The PDK used here is ASAP7 with modified .lib files: the timing, capacitance and power values were changed, while the .lef, .gds and wire RC files are unchanged. All results below are for the modified .lib, and differ from what the original PDK gives.

$ cat config.mk
export PLATFORM = asap7
export DESIGN_NAME = mem_port_arbiter
export DESIGN_NICKNAME = d
export VERILOG_FILES = /design/src/rtl/mem_arb_pkg.sv /design/src/rtl/mem_port_arbiter.sv
export SDC_FILE = /design/constraint.sdc
export NUM_CORES = 1
export LEC_CHECK = 0
export ABC_AREA = 0
export BC_NLDM_LIB_FILES = /design/modified/asap7sc7p5t_AO_RVT_FF_nldm_211120.lib /design/modified/asap7sc7p5t_INVBUF_RVT_FF_nldm_220122.lib /design/modified/asap7sc7p5t_OA_RVT_FF_nldm_211120.lib /design/modified/asap7sc7p5t_SIMPLE_RVT_FF_nldm_211120.lib /design/modified/asap7sc7p5t_SEQ_RVT_FF_nldm_220123.lib
export BUFFER_PORTS_ARGS = -buffer_cell BUFx2_ASAP7_75t_R
export CAP_MARGIN = 5
export CORE_MARGIN = 1.2
export CORE_UTILIZATION = 32
export CORNER = BC
export DETAILED_ROUTE_END_ITERATION = 10
export HOLD_SLACK_MARGIN = 2.0
export MAX_ROUTING_LAYER = M5
export PLACE_DENSITY_LB_ADDON = 0.2
export SYNTH_ARGS = -nofsm -noshare
export SYNTH_HDL_FRONTEND = slang
export SYNTH_SLANG_ARGS = --single-unit
$ cat constraint.sdc
# times in ps, capacitances in fF
create_clock -name i_clk -period 310 [get_ports i_clk]
set_input_delay 62 -clock i_clk [delete_from_list [all_inputs] [get_ports i_clk]]
set_output_delay 62 -clock i_clk [all_outputs]
set_load 2 [all_outputs]
$ cat src/rtl/mem_arb_pkg.sv
// Shared types and defaults for the instruction/data memory-port arbiter.
package mem_arb_pkg;

  localparam int unsigned ADDR_W_DEF     = 32;
  localparam int unsigned DATA_W_DEF     = 32;
  localparam int unsigned STARVE_MAX_DEF = 4;

  typedef enum logic [1:0] {
    RSP_NONE = 2'd0,
    RSP_IF   = 2'd1,
    RSP_DM   = 2'd2
  } rsp_owner_e;

  // Width of a counter that must hold 0..max inclusive.
  function automatic int unsigned starve_cnt_w(input int unsigned max);
    return $clog2(max + 1);
  endfunction

endpackage

$ cat src/rtl/mem_port_arbiter.sv
// Shares one SRAM port between instruction fetch and data load/store.
// Data side wins ties unless fetch has been denied STARVE_MAX cycles in a row.
module mem_port_arbiter
  import mem_arb_pkg::*;
#(
  parameter int unsigned ADDR_W     = ADDR_W_DEF,
  parameter int unsigned DATA_W     = DATA_W_DEF,
  parameter int unsigned STARVE_MAX = STARVE_MAX_DEF
) (
  input  logic              i_clk,
  input  logic              i_rst,
  input  logic              i_if_req,
  input  logic [ADDR_W-1:0] i_if_addr,
  output logic              o_if_gnt,
  output logic              o_if_rvalid,
  output logic [DATA_W-1:0] o_if_rdata,
  input  logic              i_dm_req,
  input  logic              i_dm_we,
  input  logic [ADDR_W-1:0] i_dm_addr,
  input  logic [DATA_W-1:0] i_dm_wdata,
  output logic              o_dm_gnt,
  output logic              o_dm_rvalid,
  output logic [DATA_W-1:0] o_dm_rdata,
  output logic              o_mem_we,
  output logic [ADDR_W-1:0] o_mem_addr,
  output logic [DATA_W-1:0] o_mem_wdata,
  input  logic [DATA_W-1:0] i_mem_rdata
);

  localparam int unsigned CNT_W = starve_cnt_w(STARVE_MAX);
  localparam logic [CNT_W-1:0] CNT_MAX = CNT_W'(STARVE_MAX);

  logic [CNT_W-1:0] starve_q, starve_d;
  rsp_owner_e       rsp_q, rsp_d;
  logic             if_gnt, dm_gnt;

  // Grant, memory drive and next-state decode.
  always_comb begin
    if_gnt      = 1'b0;
    dm_gnt      = 1'b0;
    o_mem_we    = 1'b0;
    o_mem_addr  = '0;
    o_mem_wdata = '0;
    starve_d    = '0;
    rsp_d       = RSP_NONE;

    if (!i_rst) begin
      if (i_if_req && (!i_dm_req || starve_q == CNT_MAX)) begin
        if_gnt = 1'b1;
      end else if (i_dm_req) begin
        dm_gnt = 1'b1;
      end
    end

    if (if_gnt) begin
      o_mem_addr = i_if_addr;
      rsp_d      = RSP_IF;
    end else if (dm_gnt) begin
      o_mem_we    = i_dm_we;
      o_mem_addr  = i_dm_addr;
      o_mem_wdata = i_dm_wdata;
      rsp_d       = i_dm_we ? RSP_NONE : RSP_DM;
    end

    if (i_if_req && !if_gnt) begin
      starve_d = (starve_q == CNT_MAX) ? starve_q : starve_q + CNT_W'(1);
    end
  end

  always_ff @(posedge i_clk) begin
    if (i_rst) begin
      rsp_q    <= RSP_NONE;
      starve_q <= '0;
    end else begin
      rsp_q    <= rsp_d;
      starve_q <= starve_d;
    end
  end

  // Reset also masks a response already in flight.
  always_comb begin
    o_if_gnt    = if_gnt;
    o_dm_gnt    = dm_gnt;
    o_if_rvalid = !i_rst && (rsp_q == RSP_IF);
    o_dm_rvalid = !i_rst && (rsp_q == RSP_DM);
    o_if_rdata  = o_if_rvalid ? i_mem_rdata : '0;
    o_dm_rdata  = o_dm_rvalid ? i_mem_rdata : '0;
  end

endmodule

$ cat asap7_excerpts/config.mk
# Excerpt of asap7/config.mk
# The design's config.mk overrides what is set with ?=.
export DONT_USE_CELLS          = *x1p*_ASAP7* *xp*_ASAP7*
export DONT_USE_CELLS          += SDF* ICG*
export PLACE_DENSITY ?= 0.60
export MIN_ROUTING_LAYER       ?= M2
export MIN_CLK_ROUTING_LAYER   ?= M4
export MAX_ROUTING_LAYER       ?= M7
$ cat asap7_excerpts/tech.lef
# Excerpt of asap7/lef/asap7_tech_1x_201209.lef
LAYER M2
  TYPE ROUTING ;
  DIRECTION HORIZONTAL ;
  WIDTH 0.018 ;
  PITCH 0.045 0.036 ;
END M2
LAYER M3
  TYPE ROUTING ;
  DIRECTION VERTICAL ;
  PITCH 0.036 ;
  WIDTH 0.018 ;
END M3
LAYER M4
  TYPE ROUTING ;
  DIRECTION HORIZONTAL ;
  PITCH 0.048 ;
  WIDTH 0.024 ;
END M4
LAYER M5
  TYPE ROUTING ;
  DIRECTION VERTICAL ;
  PITCH 0.048 ;
  WIDTH 0.024 ;
END M5
LAYER M6
  TYPE ROUTING ;
  DIRECTION HORIZONTAL ;
  PITCH 0.064 ;
  WIDTH 0.032 ;
END M6
LAYER M7
  TYPE ROUTING ;
  DIRECTION VERTICAL ;
  PITCH 0.064 ;
  WIDTH 0.032 ;
  TYPE ROUTING ;
  DIRECTION VERTICAL ;
END M7
# Excerpt of asap7/lef/asap7sc7p5t_28_R_1x_220121a.lef
SITE asap7sc7p5t
  CLASS CORE ;
  SIZE 0.054 BY 0.270 ;
END asap7sc7p5t
$ cat asap7_excerpts/setRC.tcl
# Excerpt of asap7/setRC.tcl
# kohm/um and fF/um, for estimates until the routed wires are extracted.
set_layer_rc -layer M2 -resistance 4.62311E-02 -capacitance 1.84542E-01
set_layer_rc -layer M3 -resistance 3.63251E-02 -capacitance 1.53955E-01
set_layer_rc -layer M4 -resistance 2.03083E-02 -capacitance 1.89434E-01
set_layer_rc -layer M5 -resistance 1.93005E-02 -capacitance 1.71593E-01
set_layer_rc -layer M6 -resistance 1.18619E-02 -capacitance 1.76146E-01
set_layer_rc -layer M7 -resistance 1.25311E-02 -capacitance 1.47030E-01
set_wire_rc -signal -resistance 3.23151E-02 -capacitance 1.73323E-01
set_wire_rc -clock -resistance 5.13971E-02 -capacitance 1.44549E-01
$ cat asap7_excerpts/modified/cells.lib
/* modified .lib (not the original values) */
/* Excerpt of the modified library that the flow read. It holds, for a selection of cell families,
   the type with the most total area after synthesis of the first run. Some cells of the worst setup
   path after layout of the first run are included. Some of that path's arcs have their delay table,
   with only the index points near the path's slews and loads. Where several tables fit an arc's
   edges, the slowest sets its delay; tables that set no delay on this path are left out. The other
   tables are samples, cut to their first index points. All files have the units and conditions of
   the first. Everything else is left out. */
/* /design/modified/asap7sc7p5t_AO_RVT_FF_nldm_211120.lib (modified) */
library (asap7sc7p5t_AO_RVT_FF_nldm_211120) {
  delay_model : table_lookup;
  capacitive_load_unit (1,ff);
  leakage_power_unit : "1pW";
  time_unit : "1ps";
  voltage_unit : "1V";
  input_threshold_pct_fall : 50;
  input_threshold_pct_rise : 50;
  nom_voltage : 0.77;
  output_threshold_pct_fall : 50;
  output_threshold_pct_rise : 50;
  slew_lower_threshold_pct_fall : 10;
  slew_lower_threshold_pct_rise : 10;
  slew_upper_threshold_pct_fall : 90;
  slew_upper_threshold_pct_rise : 90;
  lu_table_template (delay_template_7x7_x1) {
    variable_1 : input_net_transition;
    variable_2 : total_output_net_capacitance;
  }
  power_lut_template (power_template_7x7_x1) {
    variable_1 : input_transition_time;
    variable_2 : total_output_net_capacitance;
  }
  cell (AO33x2_ASAP7_75t_R) {
    area : 0.1458;
    leakage_power () {
      value : 82.327;
    }
    pin (Y) {
      direction : output;
      function : "(A1 * A2 * A3) + (B1 * B2 * B3)";
      timing () {
        related_pin : "B2";
        timing_sense : positive_unate;
        timing_type : combinational;
        when : "(A1 * A2 * !A3 * B1 * B3)";
        cell_fall (delay_template_7x7_x1) {
          index_1 ("40, 80, 160");
          index_2 ("1.44, 2.88");
          values ( \
            "41.7391, 44.9411", \
            "52.9988, 56.3747", \
            "68.8455, 72.4837" \
          );
        }
      }
      internal_power () {
        related_pin : "B3";
        when : "(!A1 * !A2 * !A3 * B1 * B2)";
        rise_power (power_template_7x7_x1) {
          index_1 ("5, 10, 20");
          index_2 ("1.44, 2.88");
          values ( \
            "0.216302, 0.221487", \
            "0.21278, 0.21768", \
            "0.20899, 0.210527" \
          );
        }
      }
    }
    pin (A1) {
      direction : input;
      capacitance : 0.584062;
    }
    pin (A2) {
      direction : input;
      capacitance : 0.515173;
    }
    pin (A3) {
      direction : input;
      capacitance : 0.550929;
    }
    pin (B1) {
      direction : input;
      capacitance : 0.619916;
    }
    pin (B2) {
      direction : input;
      capacitance : 0.557568;
    }
    pin (B3) {
      direction : input;
      capacitance : 0.580447;
    }
  }
}
/* /design/modified/asap7sc7p5t_INVBUF_RVT_FF_nldm_220122.lib (modified) */
library (asap7sc7p5t_INVBUF_RVT_FF_nldm_211120) {
  lu_table_template (delay_template_7x7_x1) {
    variable_1 : input_net_transition;
    variable_2 : total_output_net_capacitance;
  }
  cell (BUFx2_ASAP7_75t_R) {
    area : 0.0729;
    leakage_power () {
      value : 64.3642;
    }
    pin (Y) {
      direction : output;
      function : "A";
      timing () {
        related_pin : "A";
        timing_sense : positive_unate;
        timing_type : combinational;
        cell_fall (delay_template_7x7_x1) {
          index_1 ("10, 20, 40");
          index_2 ("1.44, 2.88");
          values ( \
            "20.2946, 23.2809", \
            "24.5141, 27.5122", \
            "30.9327, 34.1055" \
          );
        }
      }
    }
    pin (A) {
      direction : input;
      capacitance : 0.444322;
    }
  }
  cell (INVx1_ASAP7_75t_R) {
    area : 0.04374;
    leakage_power () {
      value : 14.3511;
    }
    pin (Y) {
      direction : output;
      function : "!A";
    }
    pin (A) {
      direction : input;
      capacitance : 0.519624;
    }
  }
  cell (INVx2_ASAP7_75t_R) {
    area : 0.05832;
    pin (Y) {
      direction : output;
      function : "!A";
      timing () {
        related_pin : "A";
        timing_sense : negative_unate;
        timing_type : combinational;
        cell_fall (delay_template_7x7_x1) {
          index_1 ("20, 40");
          index_2 ("1.44, 2.88");
          values ( \
            "10.0498, 14.0793", \
            "12.6122, 18.0578" \
          );
        }
      }
    }
    pin (A) {
      direction : input;
      capacitance : 1.00354;
    }
  }
}
/* /design/modified/asap7sc7p5t_OA_RVT_FF_nldm_211120.lib (modified) */
library (asap7sc7p5t_OA_RVT_FF_nldm_211120) {
  lu_table_template (delay_template_7x7_x1) {
    variable_1 : input_net_transition;
    variable_2 : total_output_net_capacitance;
  }
  cell (OA21x2_ASAP7_75t_R) {
    area : 0.10206;
    leakage_power () {
      value : 93.5305;
    }
    pin (Y) {
      direction : output;
      function : "(A1 * B) + (A2 * B)";
      timing () {
        related_pin : "A1";
        timing_sense : positive_unate;
        timing_type : combinational;
        cell_rise (delay_template_7x7_x1) {
          index_1 ("5, 10, 20");
          index_2 ("1.44, 2.88");
          values ( \
            "27.6152, 32.0833", \
            "30.1956, 34.6647", \
            "35.1428, 39.5659" \
          );
        }
      }
    }
    pin (A1) {
      direction : input;
      capacitance : 0.711111;
    }
    pin (A2) {
      direction : input;
      capacitance : 0.745763;
    }
    pin (B) {
      direction : input;
      capacitance : 0.731769;
    }
  }
}
/* /design/modified/asap7sc7p5t_SIMPLE_RVT_FF_nldm_211120.lib (modified) */
library (asap7sc7p5t_SIMPLE_RVT_FF_nldm_250407) {
  lu_table_template (delay_template_7x7) {
    variable_1 : input_net_transition;
    variable_2 : total_output_net_capacitance;
  }
  power_lut_template (power_template_7x7) {
    variable_1 : input_transition_time;
    variable_2 : total_output_net_capacitance;
  }
  cell (AND2x2_ASAP7_75t_R) {
    area : 0.08748;
    cell_leakage_power : 74.9394;
    leakage_power () {
      value : 74.9394;
    }
    pin (Y) {
      direction : output;
      function : "(A * B)";
      timing () {
        related_pin : "A";
        timing_sense : positive_unate;
        timing_type : combinational;
        cell_rise (delay_template_7x7) {
          index_1 ("5, 10, 20");
          index_2 ("1.44, 2.88, 5.76");
          values ( \
            "18.3248, 21.4625, 26.8751", \
            "19.5479, 22.6826, 28.0881", \
            "21.7308, 24.8821, 30.3036" \
          );
        }
      }
      internal_power () {
        related_pin : "B";
        rise_power (power_template_7x7) {
          index_1 ("5, 10");
          index_2 ("1.44, 2.88, 5.76");
          values ( \
            "0.594798, 0.614661, 0.633779", \
            "0.585804, 0.603166, 0.624218" \
          );
        }
      }
    }
    pin (A) {
      direction : input;
      capacitance : 0.503319;
    }
    pin (B) {
      direction : input;
      capacitance : 0.51354;
    }
  }
  cell (NAND2x1_ASAP7_75t_R) {
    area : 0.08748;
    cell_leakage_power : 59.8787;
    leakage_power () {
      value : 59.8787;
    }
    pin (Y) {
      direction : output;
      function : "(!A) + (!B)";
      timing () {
        related_pin : "A";
        timing_sense : negative_unate;
        timing_type : combinational;
        cell_rise (delay_template_7x7) {
          index_1 ("5, 10, 20");
          index_2 ("0.72, 1.44");
          values ( \
            "7.75494, 9.7572", \
            "9.39398, 11.4082", \
            "12.2943, 14.6909" \
          );
        }
      }
    }
    pin (A) {
      direction : input;
      capacitance : 0.873974;
    }
    pin (B) {
      direction : input;
      capacitance : 0.875246;
    }
  }
  cell (OR4x1_ASAP7_75t_R) {
    area : 0.10206;
    cell_leakage_power : 58.7295;
    leakage_power () {
      value : 58.7295;
    }
    pin (Y) {
      direction : output;
      function : "(A) + (B) + (C) + (D)";
      timing () {
        related_pin : "B";
        timing_sense : positive_unate;
        timing_type : combinational;
        cell_fall (delay_template_7x7) {
          index_1 ("10, 20");
          index_2 ("1.44, 2.88");
          values ( \
            "33.9004, 39.6826", \
            "36.5242, 42.3092" \
          );
        }
      }
    }
    pin (A) {
      direction : input;
      capacitance : 0.571529;
    }
    pin (B) {
      direction : input;
      capacitance : 0.533871;
    }
    pin (C) {
      direction : input;
      capacitance : 0.532731;
    }
    pin (D) {
      direction : input;
      capacitance : 0.548485;
    }
  }
  cell (XNOR2x2_ASAP7_75t_R) {
    area : 0.16038;
    cell_leakage_power : 114.23;
    leakage_power () {
      value : 114.23;
    }
    pin (Y) {
      direction : output;
      function : "(A * B) + (!A * !B)";
      timing () {
        related_pin : "A";
        timing_sense : non_unate;
        timing_type : combinational;
        cell_rise (delay_template_7x7) {
          index_1 ("5, 10");
          index_2 ("1.44, 2.88");
          values ( \
            "27.9927, 31.0536", \
            "29.5524, 32.6207" \
          );
        }
      }
    }
    pin (A) {
      direction : input;
      capacitance : 0.952371;
    }
    pin (B) {
      direction : input;
      capacitance : 0.892619;
    }
  }
}
/* /design/modified/asap7sc7p5t_SEQ_RVT_FF_nldm_220123.lib (modified) */
library (asap7sc7p5t_SEQ_RVT_FF_nldm_220123) {
  lu_table_template (delay_template_7x7) {
    variable_1 : input_net_transition;
    variable_2 : total_output_net_capacitance;
  }
  power_lut_template (passive_power_template_7x1) {
    variable_1 : input_transition_time;
  }
  cell (DFFHQNx1_ASAP7_75t_R) {
    area : 0.2916;
    leakage_power () {
      value : 91.9258;
    }
    pin (QN) {
      direction : output;
      function : "IQN";
      timing () {
        related_pin : "CLK";
        timing_sense : non_unate;
        timing_type : rising_edge;
        cell_rise (delay_template_7x7) {
          index_1 ("10, 20, 40");
          index_2 ("2.88, 5.76");
          values ( \
            "41.4279, 50.0167", \
            "43.8705, 52.4415", \
            "47.3579, 55.9278" \
          );
        }
      }
    }
    pin (CLK) {
      direction : input;
      capacitance : 0.610752;
      internal_power () {
        when : "(!D * !QN)";
        fall_power (passive_power_template_7x1) {
          index_1 ("5, 10, 20");
          values ( \
            "0.635046, 0.62992, 0.625358" \
          );
        }
      }
    }
    pin (D) {
      direction : input;
      capacitance : 0.726979;
    }
    ff (IQN,IQNN) {
      clocked_on : "CLK";
      next_state : "!D";
    }
  }
}
(results with the modified .lib)
The excerpt's cells in the synthesized netlist of the first run
Instances and area: AND2x2 (count 68, area 5.949 um2); AO33x2 (count 32, area 4.666 um2); DFFHQNx1 (count 5, area 1.458 um2); BUFx2 (count 15, area 1.094 um2); INVx1 (count 7, area 0.306 um2); XNOR2x2 (count 1, area 0.160 um2); INVx2 (count 2, area 0.117 um2); OA21x2 (count 1, area 0.102 um2); OR4x1 (count 1, area 0.102 um2); NAND2x1 (count 1, area 0.087 um2); types not in the excerpt (9) (count 54, area 5.672 um2); total (count 187, area 19.712 um2).

Worst setup path after layout of the first run, arc by arc
With extracted wires. A load is pins plus wire; the timer also models wire resistance, so a delay can differ from the table's value at that load.

Path kind: register to output. Clock arrival at the launching flip-flop: 35.5 ps.

Arc by arc: DFFHQNx1 (pins CLK to QN, edge in and out rise to rise, wire delay to the input 0.0 ps, input slew 12.8 ps, fanout 4, output load 4.58 fF, cell delay 47.0 ps, arrival at the output 82.5 ps); INVx2 (pins A to Y, edge in and out rise to fall, wire delay to the input 0.4 ps, input slew 34.6 ps, fanout 3, output load 2.28 fF, cell delay 14.8 ps, arrival at the output 97.7 ps); OR4x1 (pins B to Y, edge in and out fall to fall, wire delay to the input 0.1 ps, input slew 18.9 ps, fanout 2, output load 1.66 fF, cell delay 37.1 ps, arrival at the output 134.9 ps); BUFx10 (pins A to Y, edge in and out fall to fall, wire delay to the input 0.1 ps, input slew 18.5 ps, fanout 47, output load 31.83 fF, cell delay 33.0 ps, arrival at the output 168.1 ps); AO33x2 (pins B2 to Y, edge in and out fall to fall, wire delay to the input 11.0 ps, input slew 47.9 ps, fanout 1, output load 0.52 fF, cell delay 41.9 ps, arrival at the output 220.9 ps); BUFx2 (pins A to Y, edge in and out fall to fall, wire delay to the input 0.0 ps, input slew 10.6 ps, fanout 1, output load 2.18 fF, cell delay 22.0 ps, arrival at the output 243.0 ps).

Arrival: 243.2 ps. Required time: 248.0 ps. Slack: 4.8 ps.

(results with the modified .lib)
==> impl_results.md, run 1 <==
* Adder and majority cell fraction of the synthesized area at 0%
* Number of nets with antenna violations after routing at 0
* Mapped Cells at 187
* Floorplan die height at 10.2 µm
* Sequential cell area fraction in the yosys report at 7.40%
* Area of placed instances at 39.5 µm²
* Post-placement setup slack at 22.1 ps
* Class of the most critical setup path: reg -> out
* Area growth from synthesis to final layout at 102%
* Placement row count at 28
* Total of hold buffers inserted after clock tree synthesis at 0
* Share of post-route cells with drive strength above 1 at 94.3%
* Setup repair after global routing missed its margin: no
* Maximum vdd drop at 1.38 mV
* Main combinational cell family by area after synthesis: simple AND/OR/NAND/NOR gates
* TritonCTS sink count at 5
* Routability congestion estimate at 0.647
* Longest individual stage delay on the worst path at 47 ps
* Area of the die at 105 µm²
* Total I/O pin count at 266
* Post-detailed-routing wire length at 1030 µm
* Pwr Total at 0.000185 W
* Leakage power at 21.7 nW
* M4 layer usage reported by global route at 6.72%
* Global-route wire length before repair at 1440 µm
* Final setup violating endpoints at 0
* # diodes at 0
* DRC violation count after routing at 0
* Latest clock arrival within the worst-skew pair at 36 ps
* Worst relative slew slack at 68.6%
* Clock tree from TritonCTS: done
* Final max-slew violation count at 0
* First DRT Iteration DRCs at 134
* Global-route M3 utilization at 18.0%
* Max-capacitance violation count at 0
* Maximum fanout count along the critical path at 47
* Clock buffer depth at 2
* Worst endpoint required time at 248 ps
* Cell-by-cell trace of the critical path: INVx2 -> OR4x1 -> BUFx10 -> AO33x2 -> BUFx2
* Largest net degree at the start of global routing at 48
* Count of input and output buffers at 265
* Result of the run: completed
* Total power per unit cell area at 4630 nW/µm²
* Final hold vios at 0
* Slew at the pin with the worst max-slew slack at 101 ps
* Post-synth design cell area at 19.7 µm²
* Compound-cell area share of the yosys netlist at 25.8%
* Mean Syn Cell Area at 0.105 µm²
* Post-synthesis share of cell area spent on and, or, nand and nor gates at 51.4%
* Clock transition at the registers of the reported paths at 13 ps
* Area of all placed cells without fillers at 39.9 µm²
* Core Area at 58.8 µm²
* Dpl hpwl at 891 µm
* CTS Buf Count at 3
* Final TNS setup at 0 ps
* Total overflow reported by the global router at 0
* Number of detailed-routing iterations run before antenna repair at 4
* Crit path capture type: primary output
* Final setup margin at 4.84 ps
* Endpoint arrival time on the critical path at 243 ps
* CP max-delay cell: DFFHQNx1
* Number of nets in the final layout at 574
* Sort of element at the start of the critical path: flip-flop
* Shortest clock period the worst path allows after layout at 305 ps
* Via count at 3,134
* Min-delay worst type: in -> reg
* Post-Syn Nets at 320
* Global-route layer with the greatest usage: M2
* M2 GRT Util at 20.4%
* Via count of the first global-routing pass at 2,948
* Setup skew after layout at 1.62 ps
* Post-DR wirelength/cell at 2.07 µm
* Gr usage total at 14.0%
* Die Span X at 10.2 µm
* Ratio of final minimum period to clock period at 98.4%
* Root Driver: BUFx2
* Count of state elements after synthesis at 5
* Library cells used by synthesis at 19
* Xor/xnor share of the synthesized area at 1.63%
* Fmax achieved at 3280 MHz
* Clock H-tree levels at 1
* Starting Density at 33.5%
* Ratio of routed vias to standard cells at 6.32
* Synth warnings at 1
==> final timing paths <==
check	startpoint	end	slack (ps)	cells past startpoint
max	starve_q[1]	o_mem_addr[31]	5	5
min	i_dm_we	rsp_q[1]	49	3
max reg2reg	starve_q[1]	rsp_q[1]	147	4
min reg2reg	starve_q[0]	starve_q[2]	68	3
==> power breakdown <==
group | leakage, nW | total, W | switching [W] | internal, W
sequential | 0.499 | 0.0000225 | 0.000000636 | 0.0000218
clock | 0.169 | 0.0000356 | 0.00000997 | 0.0000256
combinational | 21.0 | 0.000127 | 0.0000468 | 0.0000798
total | 21.7 | 0.000185 | 0.0000574 | 0.000127
==> critical path: cells and delay by family (launching register included) <==
family	cells	cell delay, ps
AOI/OAI and AO/OA	1	42
buffers and inverters	3	70
and+or+nand+nor	1	37
DFF	1	47
==> cell usage in the layout, fill, tap and decap left out, types with 2 or more instances in the layout <==
cell      count
BUFx3         6
INVx2         2
INVx1         7
AND3x2       29
BUFx6f        3
AND2x2       68
BUFx2       268
AO33x2       32
DFFHQNx1      5
AND3x1        9
==> routing by layer <==
layer  up-vias  routed length, µm
M5           0                156
M2        1420                293
M6           0                  0
M3         356                387
M4         153                189
M7           -                  0
M1        1205                  -
==> cell type report <==
cell class	instances	area [µm²]
clock buffer	4	0.335
timing repair buffer	275	20.5
fill	347	18.9
multi-input combinational	147	15.5
sequential	5	1.46
tap	56	1.63
inverter	9	0.423
==> flip-flops by register name, indices dropped and copies added, names as in the netlist <==
| register | count |
|---|---|
| starve_q | 3 |
| rsp_q | 2 |
==> logic make-up (layout without fill, tap and decap cells) <==
logic type | after synthesis | in the layout
DFF | 5 | 5
AOI/OAI and AO/OA | 35 | 35
xor gates and xnor gates | 2 | 2
and+or+nand+nor | 110 | 110
buffers and inverters | 35 | 288
==> stage by stage <==
stage	utilization [%]	hold slack [ps]	instances
after global placement	67.2	67.9	492
after global routing	67.8	49.4	496
after floorplan	-	64.1	187
final	67.8	49.2	496
after CTS	67.7	48.8	496
after detailed placement	67.2	68.4	492
==> cell usage after synthesis <==
cell type | number | area share (%)
OR4x1 | 1 | 0.52
AND2x4 | 1 | 0.74
OA21x2 | 1 | 0.52
AND4x1 | 1 | 0.52
NAND2x1 | 1 | 0.44
INVx2 | 2 | 0.59
AO21x1 | 1 | 0.44
BUFx3 | 7 | 3.1
INVx1 | 7 | 1.6
XOR2x2 | 1 | 0.81
AO31x2 | 1 | 1.2
AND3x2 | 29 | 15
BUFx2 | 15 | 5.5
BUFx6f | 4 | 3.0
DFFHQNx1 | 5 | 7.4
AO33x2 | 32 | 24
XNOR2x2 | 1 | 0.81
AND3x1 | 9 | 4.0
AND2x2 | 68 | 30
==> timing repair <==
item                                   CTS  global route
endpoints found under the hold margin    0             0
resized for setup                        0             1
setup buffers                            0             0
setup endpoints to repair                0             3
Note: power is estimated with default switching activity, not from simulation.
==> run 2, diff against run 1 <==
Clock period 310 ps to 395 ps, I/O delays scaled along.
(results with the modified .lib)
==> run 2 against run 1 <==
Critical path depth up 1. Flip-flop and latch count unchanged. Cell area is 1.2% lower. Clock skew fell by 0.33 ps. Total power down 22%. Register-to-register slack better by 78 ps. Cell count fell by 1.0%. Sequential power down 22%. Highest routed layer unchanged.
==> impl_results.md, run 2 (synthesis gave the netlist of run 1 again) <==
* Result of the run: completed (unchanged)
* Core Area at 58.8 µm² (unchanged)
* Clock transition at the registers of the reported paths at 12 ps (was 13 ps)
* Count of input and output buffers at 265 (unchanged)
* Ratio of final minimum period to clock period at 87.1%
* TritonCTS sink count at 5 (unchanged)
* Post-CTS setup-driven buffer insertion count at 0 (unchanged)
* Relative contribution of sequential cells to total power at 12.3% (was 12.2%)
* CTS Buf Count at 3 (unchanged)
* Switching Fraction at 31.1% (about the same)
* Final setup violating endpoints at 0 (unchanged)
* Hold Startpoint: i_dm_req (was i_dm_we)
* Dpl hpwl at 870 µm (was 891 µm)
* CP max-delay cell: AO33x2 (was DFFHQNx1)
* Sort of element at the start of the critical path: input port (was flip-flop)
* Final hold vios at 0 (unchanged)
* Clock H-tree levels at 1 (unchanged)
* Number of nets in the final layout at 569 (was 574)
* Post-placement setup slack at 65.6 ps (was 22.1 ps)
* Clock buffer depth at 2 (unchanged)
* Shortest clock period the worst path allows after layout at 344 ps
* R2r worst-path depth at 4 (unchanged)
* Final TNS setup at 0 ps (unchanged)
* Maximum vdd drop at 1.00 mV (was 1.38 mV)
* Worst relative slew slack at 67.1% (was 68.6%)
* Total I/O pin count at 266 (unchanged)
* Share of post-route cells with drive strength above 1 at 94.3% (about the same)
* Setup skew after layout at 1.29 ps (was 1.62 ps)
* Clock network fraction of total power at 19.4% (was 19.3%)
* Setup repair after global routing missed its margin: no (unchanged)
* Net switching power at 0.0000447 W (was 0.0000574 W)
* Worst endpoint required time at 316 ps (was 248 ps)
* Die Span X at 10.2 µm (unchanged)
* Endpoint of the worst hold-timing path: starve_q[0] (was rsp_q[1])
* Via count at 3,071 (was 3,134)
* Final setup margin at 51.0 ps (was 4.84 ps)
* Number of flip-flops under the largest register name at 3 (unchanged)
* Starting Density at 33.5% (unchanged)
* Register containing the most flip-flops in the final layout: starve_q (unchanged)
* Pwr Total at 0.000144 W (was 0.000185 W)
* Floorplan die height at 10.2 µm (unchanged)
* Class of the most critical setup path: in -> out (was reg -> out)
* Largest net degree at the start of global routing at 68 (was 48)
* Most common library cell in the layout ignoring fill and taps: BUFx2 (unchanged)
* Gate family responsible for the most delay along the worst path: buffers and inverters (unchanged)
* Leakage power at 21.2 nW (was 21.7 nW)
* Root Driver: BUFx2 (unchanged)
* DRC violation count after routing at 0 (unchanged)
* Most repeated library cell on the critical path: BUFx2
* Crit path capture type: primary output (unchanged)
* Endpoint arrival time on the critical path at 265 ps (was 243 ps)
* Post-DR wirelength/cell at 2.05 µm (was 2.07 µm)
* Total power per unit cell area at 3650 nW/µm² (was 4630 nW/µm²)
* Critical path startpoint: i_if_req (was starve_q[1])
* Number of buffer and inverter stages on the critical path at 4 (was 3)
* # diodes at 0 (unchanged)
* Slew at the pin with the worst max-slew slack at 105 ps (was 101 ps)
* Longest individual stage delay on the worst path at 53 ps (was 47 ps)
* Routability congestion estimate at 0.643 (was 0.647)
* Max-capacitance violation count at 0 (unchanged)
* Total overflow reported by the global router at 0 (unchanged)
* Cell-internal power at 0.0000989 W (was 0.000127 W)
* Latest clock arrival within the worst-skew pair at 35 ps (was 36 ps)
* Maximum fanout count along the critical path at 67 (was 47)
* First DRT Iteration DRCs at 146 (was 134)
* Post-detailed-routing wire length at 1010 µm (was 1030 µm)
* Fmax achieved at 2910 MHz
* Placement row count at 28 (unchanged)
* Ratio of routed vias to standard cells at 6.25 (was 6.32)
* Capture point of the worst reg-to-reg path: rsp_q[1] (unchanged)
* Highest-count cells in the layout ignoring fill and taps: 268 x BUFx2, 68 x AND2x2, 32 x AO33x2 (unchanged)
* Final max-slew violation count at 0 (unchanged)
* Post-Route Hold Slack at 66.2 ps (was 49.2 ps)
* Number of detailed-routing iterations run before antenna repair at 4 (unchanged)
* Post_cts resized at 0 (unchanged)
* Gr usage total at 13.9% (was 14.0%)
* Clock tree from TritonCTS: done (unchanged)
* Area of the die at 105 µm² (unchanged)
* Min-delay worst type: in -> reg (unchanged)
* Area growth from synthesis to final layout at 99.8% (was 102%)
* Instance count along the most critical hold path at 2 (was 3)
* Worst reg2reg startpoint: starve_q[1] (unchanged)
* Number of nets with antenna violations after routing at 0 (unchanged)
* Logic pwr share at 68.3% (was 68.6%)
* Via count of the first global-routing pass at 2,959 (was 2,948)
* Cell-by-cell trace of the critical path: BUFx2 -> INVx1 -> OR4x1 -> BUFx6f -> AO33x2 -> BUFx2 (was INVx2 -> OR4x1 -> BUFx10 -> AO33x2 -> BUFx2)
* Global-route wire length before repair at 1420 µm (was 1440 µm)
* Largest registers in the final layout: starve_q: 3 flops, rsp_q: 2 flops (unchanged)
* Register-to-register path setup slack at 225 ps (was 147 ps)
* Total of hold buffers inserted after clock tree synthesis at 0 (unchanged)
-- run 2: cell count changes in the layout (fill, tap and decap cells not counted) --
cell    delta
BUFx3      -5
BUFx10     -1
BUFx6f     +1
-- run 2: metrics by stage --
step | utilization, % | instances | cell area (µm²)
final | 67.0 | 491 | 39.4
after global routing | 67.0 | 491 | 39.4
after CTS | 67.0 | 491 | 39.4
after detailed placement | 66.4 | 487 | 39.0
after global placement | 66.4 | 487 | 39.0
after floorplan | - | 187 | 19.7
-- run 2: routing by layer --
metal	part of all wire, %	GRT usage [%]	vias to the layer above	wire length (µm)
M2	28	20.4	1330	281
M7	0	-	-	0
M1	-	-	1195	-
M4	20	7.28	155	198
M5	17	8.46	0	171
M6	0	-	0	0
M3	35	17.4	391	355
-- run 2: worst register-to-register path, stage by stage, from the launching register on --
cell and delay [ps]:
DFFHQNx1 47, INVx2 15, OR4x1 35, BUFx6f 34
AND3x1 38
-- run 2: worst max-delay path by stage --
stage	endpoint	cells after the start	slack (ps)
2_1_floorplan	o_mem_wdata[15]	5	119
3_3_place_gp	o_mem_addr[31]	6	67
3_5_place_dp	o_mem_addr[0]	6	66
4_1_cts	o_mem_addr[0]	6	66
5_1_grt	o_mem_addr[0]	6	47
6_report	o_mem_addr[0]	6	51
-- run 2: layout make-up --
class	instances	area, µm²
flip-flops and latches	5	1.46
multi-input cells	147	15.5
clock buffers	4	0.335
fillers	357	19.4
repair buffers	270	20.0
well taps	56	1.63
inverters	9	0.423
-- run 2: power by group through the flow --
stage,registers (W),clock network (W),logic [W]
6_report,0.0000176,0.0000279,0.0000982
5_1_grt,0.0000177,0.0000290,0.000102
4_1_cts,0.0000176,0.0000282,0.0000985
3_5_place_dp,0.0000181,0,0.0000983
3_3_place_gp,0.0000181,0,0.0000975
2_1_floorplan,0.0000181,0,0.0000436
==> run 3, diff against run 2 <==
Settings changed: BUFFER_PORTS_ARGS -buffer_cell BUFx2_ASAP7_75t_R to -buffer_cell BUFx3_ASAP7_75t_R, CORE_MARGIN 1.2 to default, PLACE_DENSITY from default to 0.93, PLACE_DENSITY_LB_ADDON 0.2 to default.
(results with the modified .lib)
==> run 3 against run 2 <==
Routed wire length grew 7.5%. Sequential power barely moved. Cell count increased by 0.20%. Sequential share of layout area down 0.33 points. Via count grew 4.5%. Die area fell by 7.7%. Combinational power is 21% higher. Worst setup slack improved by 8.0 ps. Global-route usage rose by 3.0 points. First-iteration DRC count decreased by 39%.
==> impl_results.md, run 3 (synthesis gave the netlist of run 1 again) <==
* Placement row count at 28 (unchanged)
* Slew at the pin with the worst max-slew slack at 104 ps (was 105 ps)
* Crit path capture type: primary output (unchanged)
* Leakage power at 26.1 nW (was 21.2 nW)
* Total overflow reported by the global router at 0 (unchanged)
* Switching Fraction at 27.9% (was 31.1%)
* Maximum fanout count along the critical path at 67 (unchanged)
* Floorplan die height at 9.85 µm (was 10.2 µm)
* Post-CTS setup-driven buffer insertion count at 0 (unchanged)
* Die Span X at 9.85 µm (was 10.2 µm)
* Cell-internal power at 0.000118 W (was 0.0000989 W)
* Share of post-route cells with drive strength above 1 at 94.3% (about the same)
* Count of input and output buffers at 265 (unchanged)
* R2r worst-path depth at 4 (unchanged)
* Class of the most critical setup path: in -> out (unchanged)
* First DRT Iteration DRCs at 89 (was 146)
* Capture point of the worst reg-to-reg path: rsp_q[1] (unchanged)
* Max-capacitance violation count at 0 (unchanged)
* Endpoint arrival time on the critical path at 257 ps (was 265 ps)
* Longest individual stage delay on the worst path at 51 ps (was 53 ps)
* Gr usage total at 16.9% (was 13.9%)
* Area growth from synthesis to final layout at 119% (was 99.8%)
* Min-delay worst type: in -> reg (unchanged)
* Clock tree from TritonCTS: done (unchanged)
* Number of detailed-routing iterations run before antenna repair at 4 (unchanged)
* Number of standard cells in the layout, taps in and fillers out at 492 (was 491)
* Worst relative slew slack at 67.4% (was 67.1%)
* Clock transition at the registers of the reported paths at 12 ps (about the same)
* Logic pwr share at 72.3% (was 68.3%)
* Clock buffer depth at 2 (unchanged)
* Clock network fraction of total power at 16.9% (was 19.4%)
* # diodes at 0 (unchanged)
* Final TNS setup at 0 ps (unchanged)
* Endpoint of the worst hold-timing path: starve_q[0] (unchanged)
* Register-to-register path setup slack at 215 ps (was 225 ps)
* Worst endpoint required time at 316 ps (about the same)
* CTS Buf Count at 3 (unchanged)
* Global-route wire length before repair at 1610 µm (was 1420 µm)
* Routed M2 length at 349 µm (was 281 µm)
* Filler cell count at 334 (was 357)
* Number of flip-flops under the largest register name at 3 (unchanged)
* Number of nets in the final layout at 570 (was 569)
* Via count of the first global-routing pass at 2,972 (was 2,959)
* Worst reg2reg startpoint: starve_q[1] (unchanged)
* Dpl hpwl at 928 µm (was 870 µm)
* Post-DR wirelength/cell at 2.20 µm (was 2.05 µm)
* Ratio of routed vias to standard cells at 6.52 (was 6.25)
* Maximum vdd drop at 0.900 mV (was 1.00 mV)
* Number of nets with antenna violations after routing at 0 (unchanged)
* Most common library cell in the layout ignoring fill and taps: BUFx3 (was BUFx2)
* Result of the run: completed (unchanged)
* Post-Route Hold Slack at 64.1 ps (was 66.2 ps)
* Post-placement setup slack at 59.3 ps (was 65.6 ps)
* Post_cts resized at 0 (unchanged)
* Cell count after placement at 488 (was 487)
* Final setup margin at 59.1 ps (was 51.0 ps)
* Total I/O pin count at 266 (unchanged)
* Root Driver: BUFx2 (unchanged)
* Clock H-tree levels at 1 (unchanged)
* Net switching power at 0.0000458 W (was 0.0000447 W)
* Setup skew after layout at 1.42 ps (was 1.29 ps)
* Ratio of final minimum period to clock period at 85.1% (was 87.1%)
* Largest net degree at the start of global routing at 68 (unchanged)
* Cell-by-cell trace of the critical path: BUFx3 -> INVx1 -> OR4x1 -> BUFx6f -> AO33x2 -> BUFx3 (was BUFx2 -> INVx1 -> OR4x1 -> BUFx6f -> AO33x2 -> BUFx2)
* Latest clock arrival within the worst-skew pair at 35 ps (about the same)
* Sort of element at the start of the critical path: input port (unchanged)
* Highest-count cells in the layout ignoring fill and taps: 269 x BUFx3, 68 x AND2x2, 32 x AO33x2 (was 268 x BUFx2, 68 x AND2x2, 32 x AO33x2)
* Largest registers in the final layout: starve_q: 3 flops, rsp_q: 2 flops (unchanged)
* Setup repair after global routing missed its margin: no (unchanged)
* Via count at 3,210 (was 3,071)
* Pwr Total at 0.000164 W (was 0.000144 W)
* Total power per unit cell area at 3790 nW/µm² (was 3650 nW/µm²)
* Most repeated library cell on the critical path: BUFx3 (was BUFx2)
* Shortest clock period the worst path allows after layout at 336 ps (was 344 ps)
* DR WL M4 at 157 µm (was 198 µm)
* Register containing the most flip-flops in the final layout: starve_q (unchanged)
* Total of hold buffers inserted after clock tree synthesis at 0 (unchanged)
* Routability congestion estimate at 0.618 (was 0.643)
* CP max-delay cell: AO33x2 (unchanged)
* Instance count along the most critical hold path at 2 (unchanged)
* Final max-slew violation count at 0 (unchanged)
* Routed length on M3 at 444 µm (was 355 µm)
* Fmax achieved at 2980 MHz (was 2910 MHz)
* Core Area at 58.8 µm² (unchanged)
* Final setup violating endpoints at 0 (unchanged)
* Starting Density at 33.5% (unchanged)
* DRC violation count after routing at 0 (unchanged)
* Relative contribution of sequential cells to total power at 10.8% (was 12.3%)
* Area of the die at 97.0 µm² (was 105 µm²)
* Post-detailed-routing wire length at 1080 µm (was 1010 µm)
* TritonCTS sink count at 5 (unchanged)
* Hold Startpoint: i_dm_req (unchanged)
* Final hold vios at 0 (unchanged)
-- run 3: worst max-delay path by stage --
stage	end	cells after the start	startpoint	slack, ps
floorplan	o_mem_wdata[15]	5	i_rst	119
global placement	o_mem_addr[27]	6	i_rst	62
detailed placement	o_mem_addr[27]	6	i_rst	59
CTS	o_mem_addr[27]	6	i_rst	59
global route	o_mem_addr[30]	6	i_rst	51
finish	o_mem_addr[27]	6	i_if_req	59
-- run 3: stage by stage --
step	area, µm²	util [%]
global placement	42.9	72.9
detailed placement	42.9	72.9
global route	43.2	73.5
floorplan	19.7	-
CTS	43.2	73.5
finish	43.2	73.5
-- run 3: per-layer routing --
| layer | global-route usage, % | share of wire, % | up-vias |
|---|---|---|---|
| M1 | - | - | 1197 |
| M2 | 26.6 | 32 | 1490 |
| M3 | 23.7 | 41 | 373 |
| M4 | 5.99 | 15 | 150 |
| M5 | 7.50 | 12 | 0 |
| M6 | - | 0 | 0 |
| M7 | - | 0 | - |
-- run 3: area by class of cell --
type                            instances  area (µm²)  area share [%]
Timing Repair Buffer                  271        23.8            55.1
Multi-Input combinational cell        147        15.5            36.0
Tap cell                               56        1.63            3.78
Sequential cell                         5        1.46            3.37
Inverter                                9       0.423           0.978
Clock buffer                            4       0.335           0.776
-- run 3: power by group through the flow --
stage	registers (W)	clock network [W]	logic [W]
floorplan	0.0000181	0	0.0000436
global placement	0.0000181	0	0.000118
detailed placement	0.0000181	0	0.000119
CTS	0.0000176	0.0000279	0.000119
global route	0.0000177	0.0000287	0.000122
finish	0.0000176	0.0000277	0.000119
-- run 3: worst max-delay path: cells and delay by family --
kind	cells	cell delay, ps
compound gates	1	51
buf+inv	4	78
simple gates	1	34
